### src/rtl/rf_wb_arbiter.sv
// Register-file writeback arbiter: round-robin sharing of the general write port,
// a PC port that always wins, and a per-register pending-write scoreboard.
module rf_wb_arbiter #(
  parameter int DW   = 16,
  parameter int AW   = 4,
  parameter int NREQ = 3
) (
  input  logic                 clk,
  input  logic                 rst_n,
  input  logic [NREQ-1:0]      req_valid,
  input  logic [NREQ*AW-1:0]   req_addr,
  input  logic [NREQ*DW-1:0]   req_data,
  output logic [NREQ-1:0]      req_ready,
  input  logic                 pc_valid,
  input  logic [AW-1:0]        pc_addr,
  input  logic [DW-1:0]        pc_data,
  input  logic                 issue_en,
  input  logic [AW-1:0]        issue_addr,
  input  logic                 flush,
  input  logic [AW-1:0]        chk1_addr,
  input  logic [AW-1:0]        chk2_addr,
  output logic                 hazard1,
  output logic                 hazard2,
  output logic [(2**AW)-1:0]   pending,
  output logic                 w_en,
  output logic [AW-1:0]        w_addr,
  output logic [DW-1:0]        w_data,
  output logic                 pc_en,
  output logic [AW-1:0]        pc_addr_o,
  output logic [DW-1:0]        pc_data_o
);

  localparam int IW = (NREQ > 1) ? $clog2(NREQ) : 1;
  localparam int NR = 2**AW;

  // Handshake: requester i transfers when req_valid[i] & req_ready[i] on a rising
  // edge; it keeps valid/addr/data stable until then. req_ready is one-hot or zero.
  logic [IW-1:0]   last;
  logic [NREQ-1:0] grant;
  logic            xfer;
  logic [IW-1:0]   sel_idx;
  logic [AW-1:0]   sel_addr;
  logic [DW-1:0]   sel_data;
  logic [NR-1:0]   pending_nxt;

  always_comb begin : grant_scan
    int  idx;
    logic found;
    idx   = 0;
    found = 1'b0;
    grant = '0;
    for (int k = 1; k <= NREQ; k++) begin
      idx = int'(last) + k;
      if (idx >= NREQ) idx = idx - NREQ;
      if (!found && req_valid[idx]) begin
        grant[idx] = 1'b1;
        found      = 1'b1;
      end
    end
    // PC update or flush owns this cycle; the requester simply waits.
    if (!rst_n || pc_valid || flush) grant = '0;
  end

  always_comb begin
    sel_idx  = '0;
    sel_addr = '0;
    sel_data = '0;
    for (int i = 0; i < NREQ; i++) begin
      if (grant[i]) begin
        sel_idx  = IW'(i);
        sel_addr = req_addr[i*AW +: AW];
        sel_data = req_data[i*DW +: DW];
      end
    end
  end

  assign xfer      = |grant;
  assign req_ready = grant;

  // Clear comes from the write leaving on this edge; a same-cycle issue re-sets it.
  always_comb begin
    pending_nxt = pending;
    if (w_en) pending_nxt[w_addr] = 1'b0;
    if (issue_en) pending_nxt[issue_addr] = 1'b1;
    if (flush) pending_nxt = '0;
  end

  assign hazard1 = pending[chk1_addr];
  assign hazard2 = pending[chk2_addr];

  always_ff @(posedge clk or negedge rst_n) begin
    if (!rst_n) begin
      last      <= IW'(NREQ - 1);
      pending   <= '0;
      w_en      <= 1'b0;
      w_addr    <= '0;
      w_data    <= '0;
      pc_en     <= 1'b0;
      pc_addr_o <= '0;
      pc_data_o <= '0;
    end else begin
      pending <= pending_nxt;
      w_en    <= xfer;
      if (xfer) begin
        last   <= sel_idx;
        w_addr <= sel_addr;
        w_data <= sel_data;
      end
      pc_en <= pc_valid;
      if (pc_valid) begin
        pc_addr_o <= pc_addr;
        pc_data_o <= pc_data;
      end
    end
  end

endmodule

### config.mk
export PLATFORM = ihp-sg13g2
export DESIGN_NAME = rf_wb_arbiter
export DESIGN_NICKNAME = d
export VERILOG_FILES = /design/src/rtl/rf_wb_arbiter.sv
export SDC_FILE = /design/constraint.sdc
export NUM_CORES = 1
export LEC_CHECK = 0
export BUFFER_PORTS_ARGS = -buffer_cell sg13g2_buf_2
export CORE_UTILIZATION = 44
export CTS_BUF_LIST = sg13g2_buf_4 sg13g2_buf_8
export CTS_CLUSTER_SIZE = 7
export DETAILED_ROUTE_END_ITERATION = 7
export GPL_ROUTABILITY_DRIVEN = 0
export PLACE_DENSITY = 0.74
export SLEW_MARGIN = 10
export SYNTH_ARGS = -nofsm -noshare
export SYNTH_HDL_FRONTEND = slang
export SYNTH_SLANG_ARGS = --single-unit
### constraint.sdc
create_clock -name clk -period 2.5 [get_ports clk]
set_input_delay 0.125 -clock clk [delete_from_list [all_inputs] [get_ports clk]]
set_output_delay 0.125 -clock clk [all_outputs]
set_load 0.03 [all_outputs]
Yosys cells after proc, flatten, opt, wreduce, memory -nomap -nowiden:

Cells that the tools add are included.

* add/sub/neg operators: 6
* order comparisons: 15
* multiplexer cells: 43
* bitwise gates (word level): 5
* reduce and logical (&&, ||, !) cells: 13

Operators with widths (count)
* >= comparator 32 x 1 -> 1 bit (second input constant): 3
* < comparator 32 x 4 -> 1 bit (second input constant): 3
* two-way mux 16 bit: 6
* two-way mux 32 bit: 3
* < comparator 4 x 5 -> 1 bit (second input constant): 4
* bitwise AND 16 bit: 1
* two-way mux 1 bit: 16
* inverter 16 bit: 1
* bitwise OR 16 bit: 1
* two-way mux 3 bit: 4
* two-way mux 4 bit: 3
* subtractor 3 x 2 -> 4 bit (second input constant): 3
* >= comparator 3 x 2 -> 1 bit (second input constant): 3
* binary-select mux 1 bit (select 4 bit): 2
* demux 1 bit (select 4 bit): 2
* >= comparator 4 x 1 -> 1 bit (second input constant): 2
* logical AND 1 bit: 7
* adder 2 x 2 -> 3 bit (second input constant): 2
* binary-select mux 1 bit (select 2 bit): 3
* demux 1 bit (select 2 bit): 3
* bitwise OR 3 bit: 2
* adder 2 x 1 -> 3 bit (second input constant): 1
* logical NOT 1 bit: 3
* OR reduction 3 bit: 1
* 2 further kinds: 3

* register bits after elaboration: 60
* input bits: 100
* output and inout port bits: 63
* word-level logic and storage cells: 90

Logic depth before layout (Yosys ltp):

Gate-level depths: netlist (run 1).

* word-level depth: 17
* mapped depth: 7
* gate-level depth less buffers: 4

Least setup slack after synthesis (run 1):

Ideal clock, no wire load.

* path kind: flip-flop to output port
* start point: reg last[0]
* end point: out req_ready[1]
* arrival: 0.890 ns
* data required time: 2.375 ns
* setup slack: 1.485 ns
* stages on the path, launching flop included: 5
* path buffers: 1
* cells stage by stage: dfrbpq_1 > inv_1 > a221oi_1 > buf_2 > and2_1

* longest elaborated chain between the ends: 14
* elaborated cells between the ends (all ways): 48
* those cells by class: 6 x add/sub; 9 x order compare; 24 x mux; 2 x bitwise; 7 x reduce/logical

RTL lines
* start, declared: line 38 `logic [IW-1:0] last;`
* start signal, assigned: line 93 `last <= IW'(NREQ - 1);`
* start signal, assigned: line 105 `last <= sel_idx;`
* parallel branches: the longest is 12 deep, another holds >= comparator 32 x 1 -> 1 bit
* two-way mux 3 bit *: line 55 `if (!found && req_valid[idx]) begin`
* two-way mux 3 bit *: line 61 `if (!rst_n || pc_valid || flush) grant = '0;`
* end, declared: line 13 `output logic [NREQ-1:0] req_ready,`

Every way passes the cells marked *. The select of a mux whose other input is x is not followed.

Worst setup path after layout (run 1):

Same ends and word-level chain as after synthesis.

==> impl_metrics.json, run 1 <==
{
  "worstPathArrival_ps": 1490,
  "die_h_um": 155,
  "cts.sinks": 60,
  "reg2reg_from": "last[0]",
  "p_per_area_nw_per_um2": 338,
  "place_ws_ps": 1190,
  "synth_top_area_cell": "dfrbpq_1",
  "layout_commonest_cell": "buf_2",
  "cts_tree": "done",
  "synth_area_um2": 6340,
  "worstPathMaxFanout": 8,
  "cp-startpoint": "last[0]",
  "layout-drive-gt1-share": 0.316,
  "syn_nets": 454,
  "design_area_um2": 8670,
  "grt_first_pass_wirelength_mm": 25.5,
  "critPathRequiredTime_ps": 2380,
  "place_hpwl_mm": 13.5,
  "row_count": 31,
  "synth_area_leaders": "dfrbpq_1 (46%), and3_1 (8.0%), a221oi_1 (6.9%)",
  "grt_pass1_vias": 3691,
  "post_cts.repair.setup_buffers": 0,
  "wl_mm": 16.9,
  "dr.pass1.iters": 4,
  "crit_chain": "and2_1 > a221oi_1 > buf_1 > and2_1 > buf_2",
  "antenna-diode-count": 0,
  "status": "finished, violations left",
  "min-delay-start": "req_data[30]",
  "ant_nets": 0,
  "start_util": 0.453,
  "critPathBufInv": 2,
  "fin_crit_ps": 1610,
  "num_vias": 3613,
  "cp_top_family": "buffers and inverters",
  "taps": 0,
  "totalNegativeSetupSlack_ps": 0,
  "regToRegSetupSlack_ps": 1240,
  "report.final.slew_viol_count": 0,
  "hold_path.class": "in -> reg",
  "crit_path_max_incr_delay_ps": 310,
  "synthCells": 354,
  "yosysWarnings": 1,
  "cts_max_level": 4,
  "post_cts_resized": 0,
  "fin_ws_ps": 885,
  "hold_viol": 0,
  "yosysSeqAreaShare": 0.464,
  "final_cell_mix": "buf_2 (162), dfrbpq_1 (60), buf_1 (45)",
  "cap_violations": 0,
  "start_kind": "register",
  "fill_cells": 725,
  "crit_slowest_cell": "a221oi_1",
  "yosysUniqueCellTypes": 23,
  "peakVddDrop_mv": 4.41,
  "clock-root-buffer": "buf_4",
  "crit_top_cell": "and2_1",
  "postPlaceCellArea_um2": 7850,
  "grt_max_degree": 17,
  "first_iter_violations": 287,
  "fmax_mhz": 619,
  "rsz0062_at_grt": "false",
  "cts_made_buffers": 17,
  "io_buffers": 162,
  "detail_route.wl_per_cell_um": 29.4,
  "p_leak_nw": 396,
  "syn_avg_cell_area_um2": 17.9,
  "viasPerCell": 6.31,
  "drc": 0,
  "track_usage": 0.0939,
  "critical_path_class": "reg -> out",
  "syn2layout_area_growth_pct": 36.8,
  "hold_slack_ps": 29.4,
  "ys_seq_elements": 60,
  "die_width_um": 155,
  "setup_viol_count_final": 0,
  "synth_top_area_share": 0.464,
  "drv_fanout": 1,
  "clkLatencyLatePin_ps": 330,
  "violations": "fanout limit",
  "cts_hold_buf": 22,
  "clk_pin_slew_ps": 30,
  "grt_overflow": 0,
  "period_share": 0.646,
  "crit_path_end_kind": "output port",
  "tightest_slew_ps": 377,
  "die-area_um2": 24000,
  "grt_antenna_before_repair": 0,
  "cts_buffer_depth": 2,
  "ios": 163,
  "fp.coreArea_um2": 14000,
  "max_slew_margin": 0.850,
  "finalNetCount": 671,
  "clock_skew_ps": 4.55
}
==> kinds of logic (layout without fill, tap and decap cells) <==
kind of cell,after synthesis,after routing,share of synthesized area
AO/OA/AOI/OAI,120,120,0.203
flip-flops,60,60,0.464
multiplexers,30,30,0.117
AND/OR/NAND/NOR,105,105,0.166
buffers and inverters,39,258,0.0498
==> metal layers <==
| metal | share of wire | wire length, um | GRT usage | vias to the layer above |
|---|---|---|---|---|
| Metal4 | 0.022 | 377 | 0 | 0 |
| Metal5 | 0 | 0 | 0 | - |
| Metal2 | 0.53 | 8920 | 0.238 | 1686 |
| Metal1 | - | - | - | 1838 |
| Metal3 | 0.45 | 7570 | 0.148 | 89 |
==> state kept, by name (all words and copies together) (netlist names) <==
name	count
pc_addr_o	4
pc_en	1
w_data	16
last	2
pc_data_o	16
w_en	1
w_addr	4
pending	16
==> final cells by class <==
class | count | area, um2 | area share
clock buffer | 17 | 392 | 0.0452
clock inverter | 4 | 21.8 | 0.00251
inverter | 5 | 27.2 | 0.00314
multi-input combinational | 255 | 3080 | 0.356
sequential | 60 | 2940 | 0.339
timing repair buffer | 232 | 2200 | 0.254
==> worst paths after layout <==
kind | to | depth (start not counted)
worst max-delay path | req_ready[1] | 5
worst min-delay path | w_data[14] | 3
worst max register to register | w_data[7] | 5
worst min register to register | w_data[6] | 2
max in group asynchronous | w_data[5] | 6
min in group asynchronous | w_data[6] | 2
==> power breakdown <==
group	total [W]	internal, W	switching, W
combinational	0.000659	0.000269	0.000391
clock	0.000753	0.000485	0.000268
sequential	0.00152	0.00145	0.0000653
total	0.00293	0.00220	0.000724
==> worst min-delay path: cells and delay by family <==
family	cells	cell delay [ps]
buffers and inverters	1	60
AOI/OAI and AO/OA	2	130
==> synthesized netlist by cell type (all sizes together) <==
cell	n
nor2	7
a221oi	30
o21ai	37
nand3	6
mux2	20
a21oi	39
and2	4
and3	41
or2	3
nor2b	8
a21o	1
dfrbpq	60
nand2b	5
inv	5
nand2	28
mux4	10
and4	3
a22oi	13
buf	34
==> stage by stage <==
stage               total power, W  instances   util
global route               0.00306        573  0.619
CTS                        0.00294        570  0.615
global placement           0.00214        527  0.560
finish                     0.00293        573  0.619
detailed placement         0.00216        527  0.560
floorplan                  0.00190        354      -
No activity file was read; power rests on OpenSTA's default activity.
==> run 2, diff against run 1 <==
Settings changed: ABC_AREA from default to 1, PLACE_DENSITY 0.74 to 0.73.
Clock period 2.5 ns to 1.5 ns, I/O delays scaled along.
==> run 2 against run 1 <==
The run ends with fanout limit, setup timing unresolved. Worst setup slack got worse by 970 ps. Clock skew increased by 0.66 ps. Non-clock buffer count increased by 40. Largest cell class unchanged. Global-route usage increased by 0.77 points. Synthesized cell count rose by 27%. Routed wire length grew 11%. Core utilization up 5.1 points. Combinational power grew to 3.1 times the previous value. Sequential power increased by 83%. Hold slack got worse by 15 ps.
==> impl_metrics.json, run 2 <==
{
  "report.final.slew_viol_count": 0,
  "critical_path_class": "reg -> out",
  "critPathRequiredTime_ps": 1420,
  "cap_violations": 0,
  "setup_viol_count_final": 26,
  "row_count": 31,
  "track_usage": 0.102,
  "p_per_area_nw_per_um2": 644,
  "status": "finished, violations left",
  "top_regs": "pc_data_o x16, pending x16, w_data x16",
  "cts_made_buffers": 17,
  "dr.pass1.iters": 4,
  "die_width_um": 157,
  "start_util": 0.459,
  "rsz0062_at_grt": "true",
  "clock-root-buffer": "buf_4",
  "start_kind": "register",
  "hold_slack_ps": 14.1,
  "peakVddDrop_mv": 12.3,
  "period_share": 1.06,
  "p_leak_nw": 366,
  "crit_chain": "nor2_2 > nor3_2 > nor2_2 > nand3_1 > nor2b_2 > nor2_2 > nor2_2 > buf_8 > buf_8 > buf_8",
  "fmax_mhz": 632,
  "synth_top_area_cell": "dfrbpq_1",
  "fin_crit_ps": 1580,
  "synth_top_area_share": 0.452,
  "ys_seq_elements": 60,
  "cp_top_family": "simple AND/OR/NAND/NOR gates",
  "ant_nets": 0,
  "finalNetCount": 817,
  "grt_antenna_before_repair": 0,
  "syn_nets": 549,
  "max_slew_margin": 0.906,
  "die_h_um": 157,
  "die-area_um2": 24500,
  "place_ws_ps": -16.3,
  "grt_max_degree": 17,
  "crit_slowest_cell": "dfrbpq_2",
  "fill_cells": 730,
  "antenna-diode-count": 0,
  "crit_path_end_kind": "output port",
  "hold_path.class": "in -> reg",
  "yosysMostFrequentCell": "nand3_1",
  "yosysUniqueCellTypes": 27,
  "syn_avg_cell_area_um2": 14.5,
  "final_cell_mix": "buf_2 (166), nand3_1 (94), nand2_1 (78)",
  "viasPerCell": 5.83,
  "yosysSeqAreaShare": 0.452,
  "syn2layout_area_growth_pct": 45.9,
  "ios": 163,
  "violations": "fanout limit, setup timing",
  "synthFlopType": "dfrbpq_1",
  "place_hpwl_mm": 14.1,
  "yosysWarnings": 1,
  "multi_input_area_um2": 3100,
  "crit_top_cell": "nor2_2",
  "worstPathArrival_ps": 1510,
  "drc": 0,
  "wl_mm": 18.8,
  "fin_ws_ps": -82.9,
  "fp.coreArea_um2": 14200,
  "clock_skew_ps": 5.21,
  "grt_pass1_vias": 4085,
  "layout_commonest_cell": "buf_2",
  "num_vias": 4194,
  "regToRegSetupSlack_ps": -70,
  "clkLatencyLatePin_ps": 330,
  "layout-drive-gt1-share": 0.318,
  "cts_max_level": 4,
  "grt_overflow": 0,
  "detail_route.wl_per_cell_um": 26.1,
  "synthTopCellsByCount": "nand3_1 (94), nand2_1 (83), dfrbpq_1 (60)",
  "drv_fanout": 1,
  "synthCells": 449,
  "cts_tree": "done",
  "first_iter_violations": 266,
  "io_buffers": 162,
  "critPathBufInv": 3,
  "grt_first_pass_wirelength_mm": 27.7,
  "cts.sinks": 60,
  "hold_viol": 0,
  "worstPathMaxFanout": 7,
  "taps": 0,
  "clk_pin_slew_ps": 30,
  "synth_area_leaders": "dfrbpq_1 (45%), nand3_1 (13%), nand2_1 (9.3%)",
  "synth_area_um2": 6510,
  "cts_buffer_depth": 2,
  "crit_path_max_incr_delay_ps": 220,
  "regArea_um2": 2940,
  "tightest_slew_ps": 237
}
run 2: final timing paths:
path,from,endpoint,cells after the start
worst max-delay path,last[1],req_ready[0],10
worst min-delay path,req_data[36],w_data[4],4
worst max register to register,last[1],w_addr[0],15
worst min register to register,w_data[10],w_data[10],2
max in group asynchronous,rst_n,pc_data_o[12],4
min in group asynchronous,rst_n,pending[9],2
run 2: worst register-to-register path, delay by kind of cell, from the launching register on:
| kind | cells | stage delay [ps] |
|---|---|---|
| compound gates | 1 | 150 |
| simple gates | 8 | 560 |
| flops | 1 | 220 |
| buf+inv | 6 | 520 |
run 2: cells by family (layout without fill, tap and decap cells):
group,count (synthesis),count (layout),share of synthesized area
flip-flops,60,60,0.452
AO/OA/AOI/OAI,68,68,0.0975
AND/OR/NAND/NOR,243,243,0.315
multiplexers,20,20,0.0557
buffers and inverters,58,328,0.0797
run 2: what timing repair did:
item | 4_1_cts | 5_1_grt
pin swaps | 10 | 11
hold endpoints to repair | 32 | 4
setup buffers | 18 | 19
resized for setup | 17 | 29
hold buffers | 32 | 3
endpoints found under the setup margin | 15 | 25
run 2: metrics by stage:
step | setup TNS (ps) | total power [W] | utilization | instance area [um2] | std cells
floorplan | 0 | 0.00392 | - | 6510 | 449
CTS | -11.6 | 0.00591 | 0.644 | 9130 | 698
detailed placement | -60.7 | 0.00445 | 0.562 | 7970 | 627
global route | -3160 | 0.00641 | 0.670 | 9500 | 719
global placement | 0 | 0.00440 | 0.562 | 7970 | 627
finish | -1020 | 0.00612 | 0.670 | 9500 | 719
run 2: area by class of cell:
cell class	count	area share
Timing Repair Buffer	272	0.298
Inverter	35	0.0222
Clock inverter	4	0.00229
Clock buffer	17	0.0413
Multi-Input combinational cell	331	0.327
Sequential cell	60	0.310
run 2: metal layers:
metal | vias up | routed length [um] | share of wire | global-route usage
Metal2 | 1952 | 10000 | 0.53 | 0.265
Metal1 | 2095 | - | - | -
Metal4 | 0 | 1000 | 0.053 | 0.00465
Metal5 | - | 0 | 0 | 0
Metal3 | 147 | 7800 | 0.41 | 0.150
run 2: power breakdown:
part / total, W / internal, W / switching, W
registers: 0.00278 / 0.00261 / 0.000175
logic: 0.00205 / 0.000855 / 0.00120
clock network: 0.00128 / 0.000810 / 0.000475
total: 0.00612 / 0.00427 / 0.00185
==> run 3, diff against run 2 <==
Clock period 1.5 ns to 1.91 ns, I/O delays scaled along.
==> run 3 against run 2 <==
The flow finishes with violations (fanout limit). Global-route usage is 0.85 points lower. Worst setup slack better by 250 ps. Clock power is 22% lower. Core utilization fell by 5.4 points. Sequential cell count unchanged. Non-clock buffer count is 49 lower. Total power shrank 27%. Via count is 7.9% lower. Sequential power fell by 22%. Clock skew is 0.71 ps lower. Largest cell class unchanged.
==> impl_metrics.json, run 3 (synthesis gave the netlist of run 2 again) <==
{
  "status": "finished, violations left",
  "violations": "fanout limit",
  "taps": 0,
  "die-area_um2": 24500,
  "grt_pass1_vias": 3879,
  "start_util": 0.459,
  "totalNegativeSetupSlack_ps": 0,
  "cts_buffer_depth": 2,
  "cts_max_level": 4,
  "final_cell_mix": "buf_2 (164), nand3_1 (94), nand2_1 (83)",
  "hold_viol": 0,
  "r2r_cells": 12,
  "die_width_um": 157,
  "grt_antenna_before_repair": 0,
  "path_depth": 10,
  "drc": 0,
  "clock-root-buffer": "buf_4",
  "grt_overflow": 0,
  "fill_cells": 770,
  "clock_skew_ps": 4.50,
  "cap_violations": 0,
  "row_count": 31,
  "hold_path.class": "in -> async",
  "multi_input_area_um2": 3050,
  "rsz0062_at_grt": "false",
  "tightest_slew_ps": 237,
  "dr.pass1.iters": 4,
  "report.final.slew_viol_count": 0,
  "cp-startpoint": "last[1]",
  "post_cts.repair.setup_buffers": 0,
  "die_h_um": 157,
  "fp.coreArea_um2": 14200,
  "syn2layout_area_growth_pct": 34.2,
  "peakVddDrop_mv": 11.9,
  "regArea_um2": 2940,
  "setup_viol_count_final": 0,
  "drv_fanout": 1,
  "layout-drive-gt1-share": 0.296,
  "wl_metal3_mm": 7.44,
  "ant_nets": 0,
  "fin_crit_ps": 1740,
  "crit_slowest_cell": "dfrbpq_1",
  "critPathRequiredTime_ps": 1810,
  "track_usage": 0.0931,
  "place_hpwl_mm": 14.0,
  "worstSetupEndpoint": "req_ready[0]",
  "start_kind": "register",
  "reg2reg_to": "w_data[0]",
  "max_slew_margin": 0.905,
  "regToRegSetupSlack_ps": 290,
  "critical_path_class": "reg -> out",
  "wl_mm": 17.1,
  "period_share": 0.912,
  "finalNetCount": 768,
  "worstPathArrival_ps": 1650,
  "grt_first_pass_wirelength_mm": 25.8,
  "reg2reg_from": "last[0]",
  "detail_route.wl_per_cell_um": 25.5,
  "clk_pin_slew_ps": 30,
  "viasPerCell": 5.76,
  "ios": 163,
  "top_regs": "pc_data_o x16, pending x16, w_data x16",
  "io_buffers": 162,
  "p_per_area_nw_per_um2": 512,
  "grt_max_degree": 17,
  "fmax_mhz": 574,
  "crit_path_max_incr_delay_ps": 290,
  "p_leak_nw": 400,
  "final_core_util": 0.616,
  "critPathBufInv": 3,
  "num_vias": 3861,
  "cts_tree": "done",
  "crit_path_end_kind": "output port",
  "cts_made_buffers": 17,
  "wl_metal4_um": 433,
  "layout_commonest_cell": "buf_2",
  "first_iter_violations": 221,
  "antenna-diode-count": 0,
  "clkLatencyLatePin_ps": 320,
  "worstPathMaxFanout": 8,
  "crit_chain": "inv_2 > nor2_1 > nand2_1 > nand3_1 > nand3_1 > nor2b_2 > nor2_2 > nor2_2 > buf_2 > buf_2",
  "cts.sinks": 60,
  "metal2Wirelength_mm": 9.20,
  "cp_top_family": "simple AND/OR/NAND/NOR gates"
}
[run 3: worst min path at each step]
stage                      start    endpoint  slack, ps
finish                     rst_n  w_data[15]         30
global route        req_data[12]  w_data[12]          7
CTS                 req_data[13]  w_data[13]         20
detailed placement         flush  pending[1]        250
global placement           flush  pending[1]        250
floorplan               pc_valid       pc_en        130
[run 3: layout make-up]
type | instances | share of cell area
clock inverter | 4 | 0.00249
multi-input combinational | 331 | 0.349
sequential | 60 | 0.336
timing repair buffer | 223 | 0.244
inverter | 35 | 0.0226
clock buffer | 17 | 0.0449
[run 3: repair_timing]
| item | in CTS | in global routing |
|---|---|---|
| resized for setup | 0 | 2 |
| setup endpoints to repair | 0 | 2 |
| hold buffers | 24 | 0 |
| hold endpoints to repair | 25 | 0 |
[run 3: report_power, final]
group	switching [W]	total [W]	internal (W)
Combinational	0.000839	0.00131	0.000470
Sequential	0.000129	0.00217	0.00205
Clock	0.000357	0.000993	0.000635
Total	0.00133	0.00448	0.00315
[run 3: stage by stage]
stage	setup WS [ps]	hold WS, ps	total power, W	cells	cell area [um2]
global route	5.64	6.85	0.00470	670	8740
global placement	335	246	0.00343	625	7930
finish	168	26.8	0.00448	670	8740
floorplan	596	128	0.00308	449	6510
CTS	61.1	19.0	0.00449	670	8730
detailed placement	275	251	0.00346	625	7930
[run 3: worst register-to-register path, delay by kind of cell (launching register included)]
family | cells | stage delay, ps
buffers and inverters | 2 | 330
DFF | 1 | 200
and+or+nand+nor | 10 | 980
[run 3: metal layers]
| layer | share of wire | vias to the layer above | GRT usage |
|---|---|---|---|
| Metal2 | 0.54 | 1775 | 0.239 |
| Metal5 | 0.00029 | - | 0 |
| Metal4 | 0.025 | 2 | 0 |
| Metal3 | 0.44 | 83 | 0.144 |
| Metal1 | - | 2001 | - |
